File: config.mk
export PLATFORM = ihp-sg13g2
export DESIGN_NAME = hvac_zone_ctrl
export DESIGN_NICKNAME = d
export VERILOG_FILES = /design/src/rtl/hvac_zone_ctrl.sv
export SDC_FILE = /design/constraint.sdc
export NUM_CORES = 1
export LEC_CHECK = 0
export BUFFER_PORTS_ARGS = -buffer_cell sg13g2_buf_2
export CELL_PAD_IN_SITES_DETAIL_PLACEMENT = 1
export CELL_PAD_IN_SITES_GLOBAL_PLACEMENT = 1
export CORE_MARGIN = 20
export CORE_UTILIZATION = 30
export CTS_BUF_LIST = sg13g2_buf_4 sg13g2_buf_8
export DETAILED_ROUTE_END_ITERATION = 10
export GPL_ROUTABILITY_DRIVEN = 0
export PLACE_DENSITY = 0.7
export SETUP_SLACK_MARGIN = 0.4
export SYNTH_ARGS = -nofsm -noshare
export SYNTH_HDL_FRONTEND = slang
export SYNTH_SLANG_ARGS = --single-unit
File: constraint.sdc
create_clock -name clk -period 3.4 [get_ports clk]
set_input_delay 0.34 -clock clk [delete_from_list [all_inputs] [get_ports clk]]
set_output_delay 0.34 -clock clk [all_outputs]
set_load 0.02 [all_outputs]
File: src/rtl/hvac_zone_ctrl.sv
// hvac_zone_ctrl: per-zone heat/cool hysteresis FSM with min-run/min-off timing and sticky range alarm
module hvac_zone_ctrl #(
  parameter int N_ZONES = 4,
  parameter int TEMP_W  = 12,
  parameter int HYST    = 8,
  parameter int MIN_RUN = 64,
  parameter int MIN_OFF = 32,
  parameter int T_MIN   = -640,
  parameter int T_MAX   = 1600
) (
  input  logic                        clk,
  input  logic                        reset,
  input  logic [N_ZONES*TEMP_W-1:0]   setpoint,
  input  logic [N_ZONES*TEMP_W-1:0]   temp,
  input  logic [N_ZONES-1:0]          sample_valid,
  input  logic [1:0]                  mode,
  input  logic [N_ZONES-1:0]          alarm_clr,
  output logic [N_ZONES-1:0]          heat,
  output logic [N_ZONES-1:0]          cool,
  output logic [N_ZONES-1:0]          idle,
  output logic [N_ZONES-1:0]          lockout,
  output logic [N_ZONES-1:0]          alarm
);
  localparam int MAXC = MIN_RUN > MIN_OFF ? MIN_RUN : MIN_OFF;
  localparam int CW = $clog2(MAXC + 1);
  localparam logic [CW-1:0] RUN_END = CW'(MIN_RUN);
  localparam logic [CW-1:0] OFF_END = CW'(MIN_OFF - 1);
  localparam logic signed [TEMP_W:0] HP = (TEMP_W+1)'(HYST);
  localparam logic signed [TEMP_W:0] HN = -HP;
  localparam logic signed [TEMP_W:0] LO = (TEMP_W+1)'(T_MIN);
  localparam logic signed [TEMP_W:0] HI = (TEMP_W+1)'(T_MAX);
  typedef enum logic [1:0] {IDLE, HEAT, COOL, OFFDLY} state_t;
  for (genvar z = 0; z < N_ZONES; z++) begin : g_zone
    state_t st, st_n;
    logic [CW-1:0] cnt, cnt_n;
    logic signed [TEMP_W:0] t, s, err;
    logic v, run_done, al;
    // one extra bit keeps temp - setpoint exact for any input pair
    assign t = {temp[z*TEMP_W+TEMP_W-1], temp[z*TEMP_W +: TEMP_W]};
    assign s = {setpoint[z*TEMP_W+TEMP_W-1], setpoint[z*TEMP_W +: TEMP_W]};
    assign err = t - s;
    assign v = sample_valid[z];
    assign run_done = cnt == RUN_END;
    always_comb begin
      st_n = st;
      case (st)
        IDLE:    st_n = (v && err <= HN && mode[0]) ? HEAT : (v && err >= HP && mode[1]) ? COOL : IDLE;
        HEAT:    st_n = (run_done && ((v && !err[TEMP_W]) || !mode[0])) ? OFFDLY : HEAT;
        COOL:    st_n = (run_done && ((v && (err[TEMP_W] || err == '0)) || !mode[1])) ? OFFDLY : COOL;
        OFFDLY:  st_n = (cnt == OFF_END) ? IDLE : OFFDLY;
        default: st_n = IDLE;
      endcase
      // shared counter: run time in HEAT/COOL (saturating), off time in OFFDLY
      cnt_n = (st_n != st || st == IDLE) ? '0 : (run_done && st != OFFDLY) ? cnt : cnt + CW'(1);
    end
    always_ff @(posedge clk) begin
      if (reset) begin
        st  <= IDLE;
        cnt <= '0;
        al  <= 1'b0;
      end else begin
        st  <= st_n;
        cnt <= cnt_n;
        al  <= (v && (t < LO || t > HI)) || (al && !alarm_clr[z]);
      end
    end
    assign heat[z]    = st == HEAT;
    assign cool[z]    = st == COOL;
    assign idle[z]    = st == IDLE;
    assign lockout[z] = st == OFFDLY;
    assign alarm[z]   = al;
  end
endmodule

# --- Yosys cells after proc, flatten, opt, wreduce, memory -nomap -nowiden ---
# Cells that the tools add are included.
totals:
  ff_bits: 40
  out_inout_bits: 20
  inputBits: 108
classes:
  n_addsub: 8
  mux: 24
  eq_ne: 28
  n_reduce_logical: 90
  magnitude_cmp: 16
op_table:
  columns: ["cell", "n"]
  rows:
  - ["greater-or-equal comparator 13 x 5 -> 1 bit, second input constant", 4]
  - ["<= comparator 13 x 4 -> 1 bit, second input constant", 4]
  - ["zero test 13 bit", 4]
  - ["subtractor 12 x 12 -> 13 bit", 4]
  - ["greater-than comparator 12 bit, second input constant", 4]
  - ["less-than comparator 12 x 11 -> 1 bit, second input constant", 4]
  - ["logical AND 1 bit", 44]
  - ["2-to-1 mux 2 bit", 16]
  - ["case mux 2 bit (4 select lines)", 4]
  - ["adder 7 x 1 -> 7 bit, second input constant", 4]
  - ["== test 7 x 5 -> 1 bit, second input constant", 4]
  - ["== test 7 bit, second input constant", 4]
  - ["logical OR 1 bit", 24]
  - ["== test 2 bit, second input constant", 8]
  - ["zero test 1 bit", 10]
  - ["== test 2 x 1 -> 1 bit, second input constant", 4]
  - ["zero test 2 bit", 4]
  - ["!= test 2 bit", 4]
  - ["!= test 2 bit, second input constant", 4]
  - ["OR reduction 2 bit", 4]
  - ["2-to-1 mux 1 bit", 4]

# --- Depth between registers and ports, before layout ---
# Gate-level depths: netlist (run 1).
depth:
  word_depth: 11
  depth_mapped: 14
  ltp_nobuf: 11

# --- Worst setup path after synthesis (run 1) ---
# Ideal clock, no wire load.
synth_timing:
  kind: "in2reg"
  start: "in setpoint[29]"
  end: "reg g_zone[2].cnt[6]"
  required_ns: 3.282
  path_stages: 13
  n_path_buf: 2
  slack_ns: 1.403
  arrival_ns: 1.880
  cell_sequence: "buf_4 nor2b_2 or4_1 a221oi_1 a21oi_1 a221oi_1 mux2_1 a221oi_1 nand3b_1 o21ai_1 a221oi_1 buf_2 and3_1"
synth_via:
  elab_chain_len: 11
  elab_cells_between_ends: 24
synth_rtl:
  columns: ["element", "line", "text"]
  rows:
  - ["start, declared", "13", "input logic [N_ZONES*TEMP_W-1:0] setpoint,"]
  - ["subtractor 12 x 12 -> 13 bit *", "41", "assign err = t - s;"]
  - ["parallel branches: the longest is 6 deep, another holds greater-or-equal comparator 13 x 5 -> 1 bit", null, null]
  - ["case mux 2 bit (4 select lines) *", "46", "case (st)"]
  - ["!= test 2 bit *", "54", "cnt_n = (st_n != st || st == IDLE) ? '0 : (run_done && st != OFFDLY) ? cnt : cnt + CW'(1);"]
  - ["logical OR 1 bit *", "54", null]
  - ["OR reduction 2 bit (no source line) *", null, null]
  - ["end signal, assigned", "63", "cnt <= cnt_n;"]
  - ["end, declared", "35", "logic [CW-1:0] cnt, cnt_n;"]
# Mark *: on every way between the ends.
# A chain may end at the register's enable or synchronous reset.

# --- Worst setup path in the final report (run 1) ---
layout_timing:
  start: "in temp[29]"
  end: "reg g_zone[2].cnt[6]"
layout_via:
  elab_chain_len: 11
  elab_cells_between_ends: 24
layout_rtl:
  columns: ["element", "line", "text"]
  rows:
  - ["start, declared", "14", "input logic [N_ZONES*TEMP_W-1:0] temp,"]
  - ["subtractor 12 x 12 -> 13 bit *", "41", null]
  - ["parallel branches: the longest is 6 deep, another holds greater-or-equal comparator 13 x 5 -> 1 bit", null, null]
  - ["case mux 2 bit (4 select lines) *", "46", null]
  - ["!= test 2 bit *", "54", null]
  - ["logical OR 1 bit *", "54", null]
  - ["OR reduction 2 bit (no source line) *", null, null]
# Marks and branches as above.

==> results of run 1 <==
[kinds of logic after synthesis]
group                  after synthesis  share of synthesized area, %
AND/OR/NAND/NOR                    440                          40.8
multiplexers                        19                          3.55
buffers and inverters              110                          7.20
XOR/XNOR                            52                          7.76
other                                1                        0.0747
flip-flops                          40                          20.2
AO/OA/AOI/OAI                      191                          20.5
[final cells by class]
| cell class | instances | area [um^2] | area share, % |
|---|---|---|---|
| Timing Repair Buffer | 135 | 1210 | 10.9 |
| Multi-Input combinational cell | 702 | 7050 | 63.6 |
| Tie cell | 40 | 290 | 2.62 |
| Clock buffer | 9 | 212 | 1.91 |
| Sequential cell | 40 | 1960 | 17.7 |
| Inverter | 68 | 370 | 3.34 |
[metrics by stage]
step,std cells,utilization [%],worst slack (ns)
after floorplan,892,-,1.40
after global placement,985,34.9,0.996
after detailed placement,985,34.9,0.963
after CTS,994,35.5,1.15
after global routing,994,35.5,0.929
final,994,35.5,1.12
[where the power goes]
part           total, mW  switching, mW  internal [mW]
clock network      0.320          0.125          0.194
registers          0.666        0.00964          0.657
logic              0.429          0.246          0.184
total               1.42          0.380           1.03
[synth_stat cells]
cell and number:
nand3_1 39, buf_2 2, and2_1 23, inv_1 68
nand4_1 13, a22oi_1 16, buf_1 37, nor4_1 21
nor3_1 34, xor2_1 20, dfrbpq_1 40, nor2_1 76
nand2b_1 59, nand3b_1 7, a221oi_1 26, o21ai_1 71
buf_4 3, nor3_2 1, or2_1 10, a21oi_2 2
nand2_1 82, a21oi_1 55, tiehi 1, nor2b_1 39
a21o_1 21, mux2_1 19, and3_1 7, and4_1 4
xnor2_1 32, nor4_2 2, or3_1 15, nor2b_2 1
nand2_2 1, or4_1 6
[worst register-to-register path, delay by kind of cell, from the launching register on]
| family | cells | stage delay [ns] |
|---|---|---|
| flip-flops | 1 | 0.24 |
| AND/OR/NAND/NOR | 8 | 1.02 |
| AO/OA/AOI/OAI | 3 | 0.28 |
[per-layer routing]
metal	vias up	routed length (um)	GRT usage [%]
Metal5	-	5	0
Metal4	2	147	0.0275
Metal3	39	10600	10.7
Metal2	2564	13000	16.1
Metal1	3215	-	-
[final timing paths]
kind | slack [ns] | endpoint | from | depth (start not counted)
setup / recovery | 1.12 | g_zone[2].cnt[6] | temp[29] | 12
hold / removal | 0.32 | g_zone[3].cnt[0] | g_zone[3].cnt[0] | 1
setup reg to reg | 1.73 | g_zone[0].cnt[5] | g_zone[0].cnt[0] | 11
hold reg to reg | 0.32 | g_zone[3].cnt[0] | g_zone[3].cnt[0] | 1
[registers in the layout, indices dropped and copies added, names as in the netlist]
| name | cells |
|---|---|
| g_zone.al | 4 |
| g_zone.cnt | 28 |
| g_zone.st | 8 |
==> impl_metrics.json, run 1 <==
{
  "coreArea_um2": 31200,
  "critical-path-max-stage-delay_ns": 0.38,
  "clk_latency_ns": 0.17,
  "num_antenna_cells": 0,
  "vias_per_cell": 5.86,
  "hold_path_class": "flop to flop",
  "max_freq_mhz": 439,
  "syn_to_final_growth_pct": 14.1,
  "path_cells": "buf_2 -> nor2b_1 -> o21ai_1 -> nand3_1 -> a21oi_1 -> a221oi_1 -> mux2_1 -> a221oi_1 -> nand3b_1 -> o21ai_1 -> a221oi_1 -> and3_1",
  "clockBufferDepth": 2,
  "status": "completed",
  "total_leakage_power_nw": 1190,
  "num_rows": 46,
  "startpoint_type": "input pin",
  "postRouteAntennaNets": 0,
  "finalCriticalPeriod_ns": 2.28,
  "design_area_um2": 11100,
  "synth.top_cell.area_share_pct": 20.2,
  "fp.dieH_um": 220,
  "rsz0062_at_grt": "false",
  "hold_ws_ns": 0.317,
  "end_kind": "flop",
  "post_dp_cell_area_um2": 10900,
  "nWellTaps": 0,
  "ios": 128,
  "fin_nets": 1104,
  "postCtsHoldBufs": 0,
  "p_total_mw": 1.42,
  "cts_resized": 0,
  "portBuffers": 127,
  "critPathMaxFanout": 7,
  "dr.first_iter.drc_count": 240,
  "overflow": 0,
  "setup_viol": 0,
  "drc": 0,
  "yosys_warnings": 1,
  "cts_tree": "done",
  "hold_violations": 0,
  "antenna_found_initial": 0,
  "finalWirelength_um": 23800,
  "cp.required_ns": 3.45,
  "grt_start_max_net_pins": 9,
  "numCtsBuffers": 9,
  "final_common_cell": "buf_2",
  "critPathKind": "input pin to flop",
  "crit_top_cell": "a221oi_1",
  "die_x_um": 220,
  "dieArea_um2": 48400,
  "vias": 5820,
  "p_per_area_nw_per_um2": 128,
  "cp_top_family": "compound AO/OA/AOI/OAI gates",
  "slowest_stage": "a221oi_1",
  "avgSynthCellArea_um2": 11.4,
  "grt_pass1_vias": 6309,
  "setup_tns_ns": 0,
  "ys_seq_elements": 40,
  "synthCells": 853,
  "tightestPinTransition_ns": 0.528,
  "clock-skew-final_ns": 0.00300,
  "place_hpwl_um": 20400,
  "synthesis.area_um2": 9720,
  "htreeDepth": 3,
  "initial_core_util_pct": 31.1,
  "cts.clk_slew.worst_paths_ns": 0.03,
  "fillers": 2484,
  "vdd_ir_drop_max_v": 0.00357,
  "cts.sinks": 40,
  "drv_cap": 0,
  "wl_per_cell_um": 23.9,
  "dr.pass1.iters": 4,
  "slew_headroom_pct": 78.9,
  "crit_arrival_ns": 2.33,
  "drv_fanout": 0,
  "gr-usage-all-layers_pct": 6.55,
  "synth_area_leaders": "dfrbpq_1 (20%), o21ai_1 (6.6%), nand2_1 (6.1%), nor2_1 (5.7%), nand2b_1 (5.5%)",
  "grt_first_pass_wirelength_um": 38400,
  "worst-path-buf-inv": 1,
  "cts_root_buffer": "buf_8",
  "min_period_over_period_pct": 67.0,
  "mostFrequentLayoutCells": "buf_2 (127), nand2_1 (82), nor2_1 (76)",
  "synth_cell_type_count": 34,
  "finalMaxSlewViolations": 0,
  "yosysSeqAreaShare_pct": 20.2,
  "cts_setup_buffers": 0,
  "synth_top_cell_by_area": "dfrbpq_1",
  "drive_gt1_share_pct": 14.4
}
Power figures use the tool's default switching activity.
==> run 2, diff against run 1 <==
PLACE_DENSITY = 0.73   (was 0.7)
clock period = 2.05 ns   (was 3.4 ns; I/O delays follow)
==> impl_metrics.json, run 2 (synthesis results as in run 1) <==
{
  "status": "completed",
  "vias": 6293,
  "end_kind": "flop",
  "setup_tns_ns": 0,
  "startpoint_type": "input pin",
  "dr.first_iter.drc_count": 239,
  "htreeDepth": 3,
  "worstReg2RegStart": "g_zone[1].cnt[1]",
  "switching_share_pct": 27.5,
  "dr.pass1.iters": 4,
  "path_cells": "buf_16 -> nor2b_2 -> or4_1 -> a221oi_1 -> a21oi_1 -> a221oi_1 -> buf_2 -> buf_2 -> xnor2_1 -> a221oi_1 -> nand3b_1 -> o21ai_1 -> a221oi_1 -> buf_2 -> and3_1",
  "hold_path_class": "input pin to flop",
  "p_int_mw": 1.78,
  "num_rows": 46,
  "grt_pass1_vias": 6601,
  "setup_viol": 0,
  "cp.required_ns": 2.11,
  "critical-path-max-stage-delay_ns": 0.20,
  "antenna_found_initial": 0,
  "max_freq_mhz": 554,
  "cp_top_family": "compound AO/OA/AOI/OAI gates",
  "dieArea_um2": 48400,
  "num_antenna_cells": 0,
  "drive_gt1_share_pct": 17.2,
  "syn_to_final_growth_pct": 24.3,
  "crit_top_cell": "a221oi_1",
  "drc": 0,
  "place_hpwl_um": 21200,
  "coreArea_um2": 31200,
  "drv_cap": 0,
  "tightestPinTransition_ns": 0.394,
  "initial_core_util_pct": 31.1,
  "cts_tree": "done",
  "top_regs": "g_zone.cnt (28), g_zone.st (8), g_zone.al (4)",
  "holdCritStartpoint": "reset",
  "min_period_over_period_pct": 88.1,
  "slew_headroom_pct": 84.3,
  "total_leakage_power_nw": 1130,
  "p_total_mw": 2.46,
  "post-place-ws_ns": -0.0199,
  "postRouteAntennaNets": 0,
  "post_dp_cell_area_um2": 11100,
  "top_register": "g_zone.cnt",
  "finalWirelength_um": 25900,
  "slowest_stage": "or4_1",
  "cts.clk_slew.worst_paths_ns": 0.03,
  "worst_slack_ns": 0.244,
  "finalCriticalPeriod_ns": 1.81,
  "clock-skew-final_ns": 0.00481,
  "vdd_ir_drop_max_v": 0.00385,
  "drv_fanout": 0,
  "clockBufferDepth": 2,
  "worst-path-buf-inv": 4,
  "nWellTaps": 0,
  "finalMaxSlewViolations": 0,
  "final_common_cell": "buf_2",
  "gr-usage-all-layers_pct": 6.95,
  "design_area_um2": 12100,
  "die_x_um": 220,
  "clockPowerShare_pct": 21.8,
  "p_per_area_nw_per_um2": 204,
  "numCtsBuffers": 9,
  "startpoint": "setpoint[31]",
  "postCtsHoldBufs": 0,
  "grt_start_max_net_pins": 9,
  "overflow": 0,
  "p_seq_share_pct": 44.9,
  "mostFrequentLayoutCells": "buf_2 (129), nand2_1 (78), nor2_1 (73), buf_1 (73), o21ai_1 (71)",
  "largest_reg_flops": 28,
  "fin_nets": 1182,
  "critPathKind": "input pin to flop",
  "vias_per_cell": 5.87,
  "hold_violations": 0,
  "cts_root_buffer": "buf_8",
  "ios": 128,
  "clk_latency_ns": 0.17,
  "wl_per_cell_um": 24.2,
  "portBuffers": 127,
  "cts.sinks": 40,
  "power_frac_comb_pct": 33.3,
  "grt_first_pass_wirelength_um": 40800,
  "fp.dieH_um": 220,
  "rsz0062_at_grt": "true",
  "crit_arrival_ns": 1.86,
  "power.switching_mw": 0.676,
  "critPathMaxFanout": 7
}
run 2: cell types whose count changed in the layout (fill, tap and decap cells not counted), sizes merged:
cell,change
buf,+78
run 2: path summary, 6_finish.rpt:
path | endpoint | slack (ns) | depth (start not counted)
setup / recovery | g_zone[2].cnt[6] | 0.24 | 15
hold reg to reg | g_zone[1].cnt[3] | 0.31 | 2
hold / removal | g_zone[3].al | 0.21 | 2
setup reg to reg | g_zone[1].st[0] | 0.43 | 10
run 2: timing repair:
action | in CTS | in global routing
pin swaps | 27 | 43
resized for setup | 25 | 25
gates cloned | 0 | 0
setup buffers | 45 | 11
endpoints found under the setup margin | 22 | 24
run 2: per-stage QoR:
step | std cells | utilization (%) | hold slack, ns
after global routing | 1072 | 38.7 | 0.218
after CTS | 1061 | 38.0 | 0.208
final | 1072 | 38.7 | 0.211
after global placement | 1007 | 35.4 | 0.311
after floorplan | 892 | - | 0.288
after detailed placement | 1007 | 35.4 | 0.310
run 2: cell type report:
type                            instances  area (um^2)
Timing Repair Buffer                  213         2040
Inverter                               68          370
Clock buffer                            9          212
Fill cell                            2470        19100
Tie cell                               40          290
Multi-Input combinational cell        702         7210
Sequential cell                        40         1960
run 2: routing by layer:
layer	wire length [um]	GRT usage (%)	vias to the layer above	part of all wire (%)
Metal1	-	-	3383	-
Metal5	6	0	-	0.023
Metal2	14500	17.7	2828	56
Metal3	11100	10.8	80	43
Metal4	278	0.0458	2	1.1
run 2: power groups by stage:
stage | Combinational [mW] | Clock, mW | Sequential [mW]
detailed placement | 0.732 | 0 | 1.11
CTS | 0.790 | 0.553 | 1.11
finish | 0.820 | 0.535 | 1.11
global placement | 0.717 | 0 | 1.11
floorplan | 0.501 | 0 | 1.11
global route | 0.907 | 0.578 | 1.11
==> run 3, diff against run 2 <==
CELL_PAD_IN_SITES_GLOBAL_PLACEMENT = 2   (was 1)
PLACE_DENSITY = 0.87   (was 0.73)
==> impl_metrics.json, run 3 (synthesis results as in run 1) <==
{
  "place_hpwl_um": 21000,
  "power.switching_mw": 0.680,
  "p_per_area_nw_per_um2": 204,
  "worst_slack_ns": 0.206,
  "post_dp_cell_area_um2": 11100,
  "top_register": "g_zone.cnt",
  "ios": 128,
  "cts_root_buffer": "buf_8",
  "tightestPinTransition_ns": 0.350,
  "clock-skew-final_ns": 0.00143,
  "wl_per_cell_um": 24.1,
  "grt_start_max_net_pins": 9,
  "total_leakage_power_nw": 1130,
  "clk_latency_ns": 0.17,
  "postCtsHoldBufs": 0,
  "max_freq_mhz": 542,
  "dr.first_iter.drc_count": 272,
  "power_frac_comb_pct": 33.5,
  "nWellTaps": 0,
  "drv_fanout": 0,
  "cp.required_ns": 2.09,
  "num_rows": 46,
  "die_x_um": 220,
  "postRouteAntennaNets": 0,
  "finalWirelength_um": 26200,
  "fillers": 2445,
  "p_int_mw": 1.79,
  "min_period_over_period_pct": 90.0,
  "end_kind": "flop",
  "vias": 6275,
  "finalMaxSlewViolations": 0,
  "dr.pass1.iters": 4,
  "drv_cap": 0,
  "critPathMaxFanout": 3,
  "slew_headroom_pct": 86.1,
  "design_area_um2": 12100,
  "multiInputGateArea_um2": 7200,
  "dieArea_um2": 48400,
  "coreArea_um2": 31200,
  "setup_tns_ns": 0,
  "final_common_cell": "buf_2",
  "post-place-ws_ns": -0.0394,
  "clockBufferDepth": 2,
  "p_seq_share_pct": 44.8,
  "htreeDepth": 3,
  "drive_gt1_share_pct": 16.5,
  "setup_viol": 0,
  "numCtsBuffers": 9,
  "hold_path_class": "input pin to flop",
  "mostFrequentLayoutCells": "buf_2 (130), buf_1 (90), nand2_1 (80)",
  "vias_per_cell": 5.78,
  "overflow": 0,
  "cts.clk_slew.worst_paths_ns": 0.03,
  "grt_first_pass_wirelength_um": 41500,
  "vdd_ir_drop_max_v": 0.00293,
  "fin_nets": 1196,
  "seq_area_um2": 1960,
  "cts_tree": "done",
  "status": "completed",
  "grt_pass1_vias": 6774,
  "gr-usage-all-layers_pct": 7.05,
  "critPathKind": "input pin to flop",
  "antenna_found_initial": 0,
  "clockPowerShare_pct": 21.7,
  "rsz0062_at_grt": "true",
  "portBuffers": 127,
  "startpoint_type": "input pin",
  "syn_to_final_growth_pct": 24.6,
  "largest_reg_flops": 28,
  "crit_arrival_ns": 1.89,
  "hold_violations": 0,
  "initial_core_util_pct": 31.1,
  "finalCriticalPeriod_ns": 1.84,
  "fp.dieH_um": 220,
  "cts.sinks": 40,
  "drc": 0,
  "p_total_mw": 2.47,
  "top_regs": "g_zone.cnt (28), g_zone.st (8), g_zone.al (4)",
  "num_antenna_cells": 0,
  "switching_share_pct": 27.6
}
run 3: final cells by class:
cell class              instances  share of cell area (%)
multi-input cells             702                    59.5
repair buffers                227                    17.1
flip-flops and latches         40                    16.2
tie cells                      40                    2.40
inverters                      68                    3.06
clock buffers                   9                    1.75
run 3: repair_timing:
| item | in CTS | in global routing |
|---|---|---|
| setup endpoints to repair | 23 | 24 |
| resized for setup | 29 | 14 |
| pin swaps | 45 | 39 |
| setup buffers | 49 | 19 |
run 3: path summary, 6_finish.rpt:
kind	depth (start not counted)	slack, ns	to	from
worst min-delay path	2	0.23	g_zone[3].al	reset
worst max-delay path	14	0.21	g_zone[3].st[0]	setpoint[37]
worst min register to register	1	0.31	g_zone[3].cnt[0]	g_zone[3].cnt[0]
worst max register to register	11	0.47	g_zone[0].st[0]	g_zone[0].cnt[0]
run 3: metal layers:
metal / routed length [um] / GRT usage, %
Metal2: 14300 / 17.6
Metal3: 11600 / 11.3
Metal4: 271 / 0
Metal5: 0 / 0
run 3: critical path, stage by stage:
cell and delay (ns):
buf_16 0.06, nand2b_1 0.09, a221oi_1 0.17, buf_1 0.12, o21ai_1 0.09, o21ai_1 0.17
buf_1 0.12, a21oi_2 0.07, xnor2_1 0.14, nor3_2 0.11, nand4_1 0.20, o21ai_1 0.17
nand2_1 0.09, a21oi_1 0.09
run 3: power by group through the flow:
stage | sequential (mW) | combinational, mW | clock [mW]
finish | 1.11 | 0.827 | 0.536
global route | 1.11 | 0.922 | 0.585
CTS | 1.11 | 0.794 | 0.553
detailed placement | 1.11 | 0.732 | 0
global placement | 1.11 | 0.722 | 0
floorplan | 1.11 | 0.501 | 0
run 3: metrics by stage:
stage	hold slack (ns)	cells	util, %
after floorplan	0.288	892	-
after global placement	0.306	1009	35.4
after detailed placement	0.314	1009	35.4
after CTS	0.216	1067	38.1
after global routing	0.215	1086	38.8
final	0.226	1086	38.8
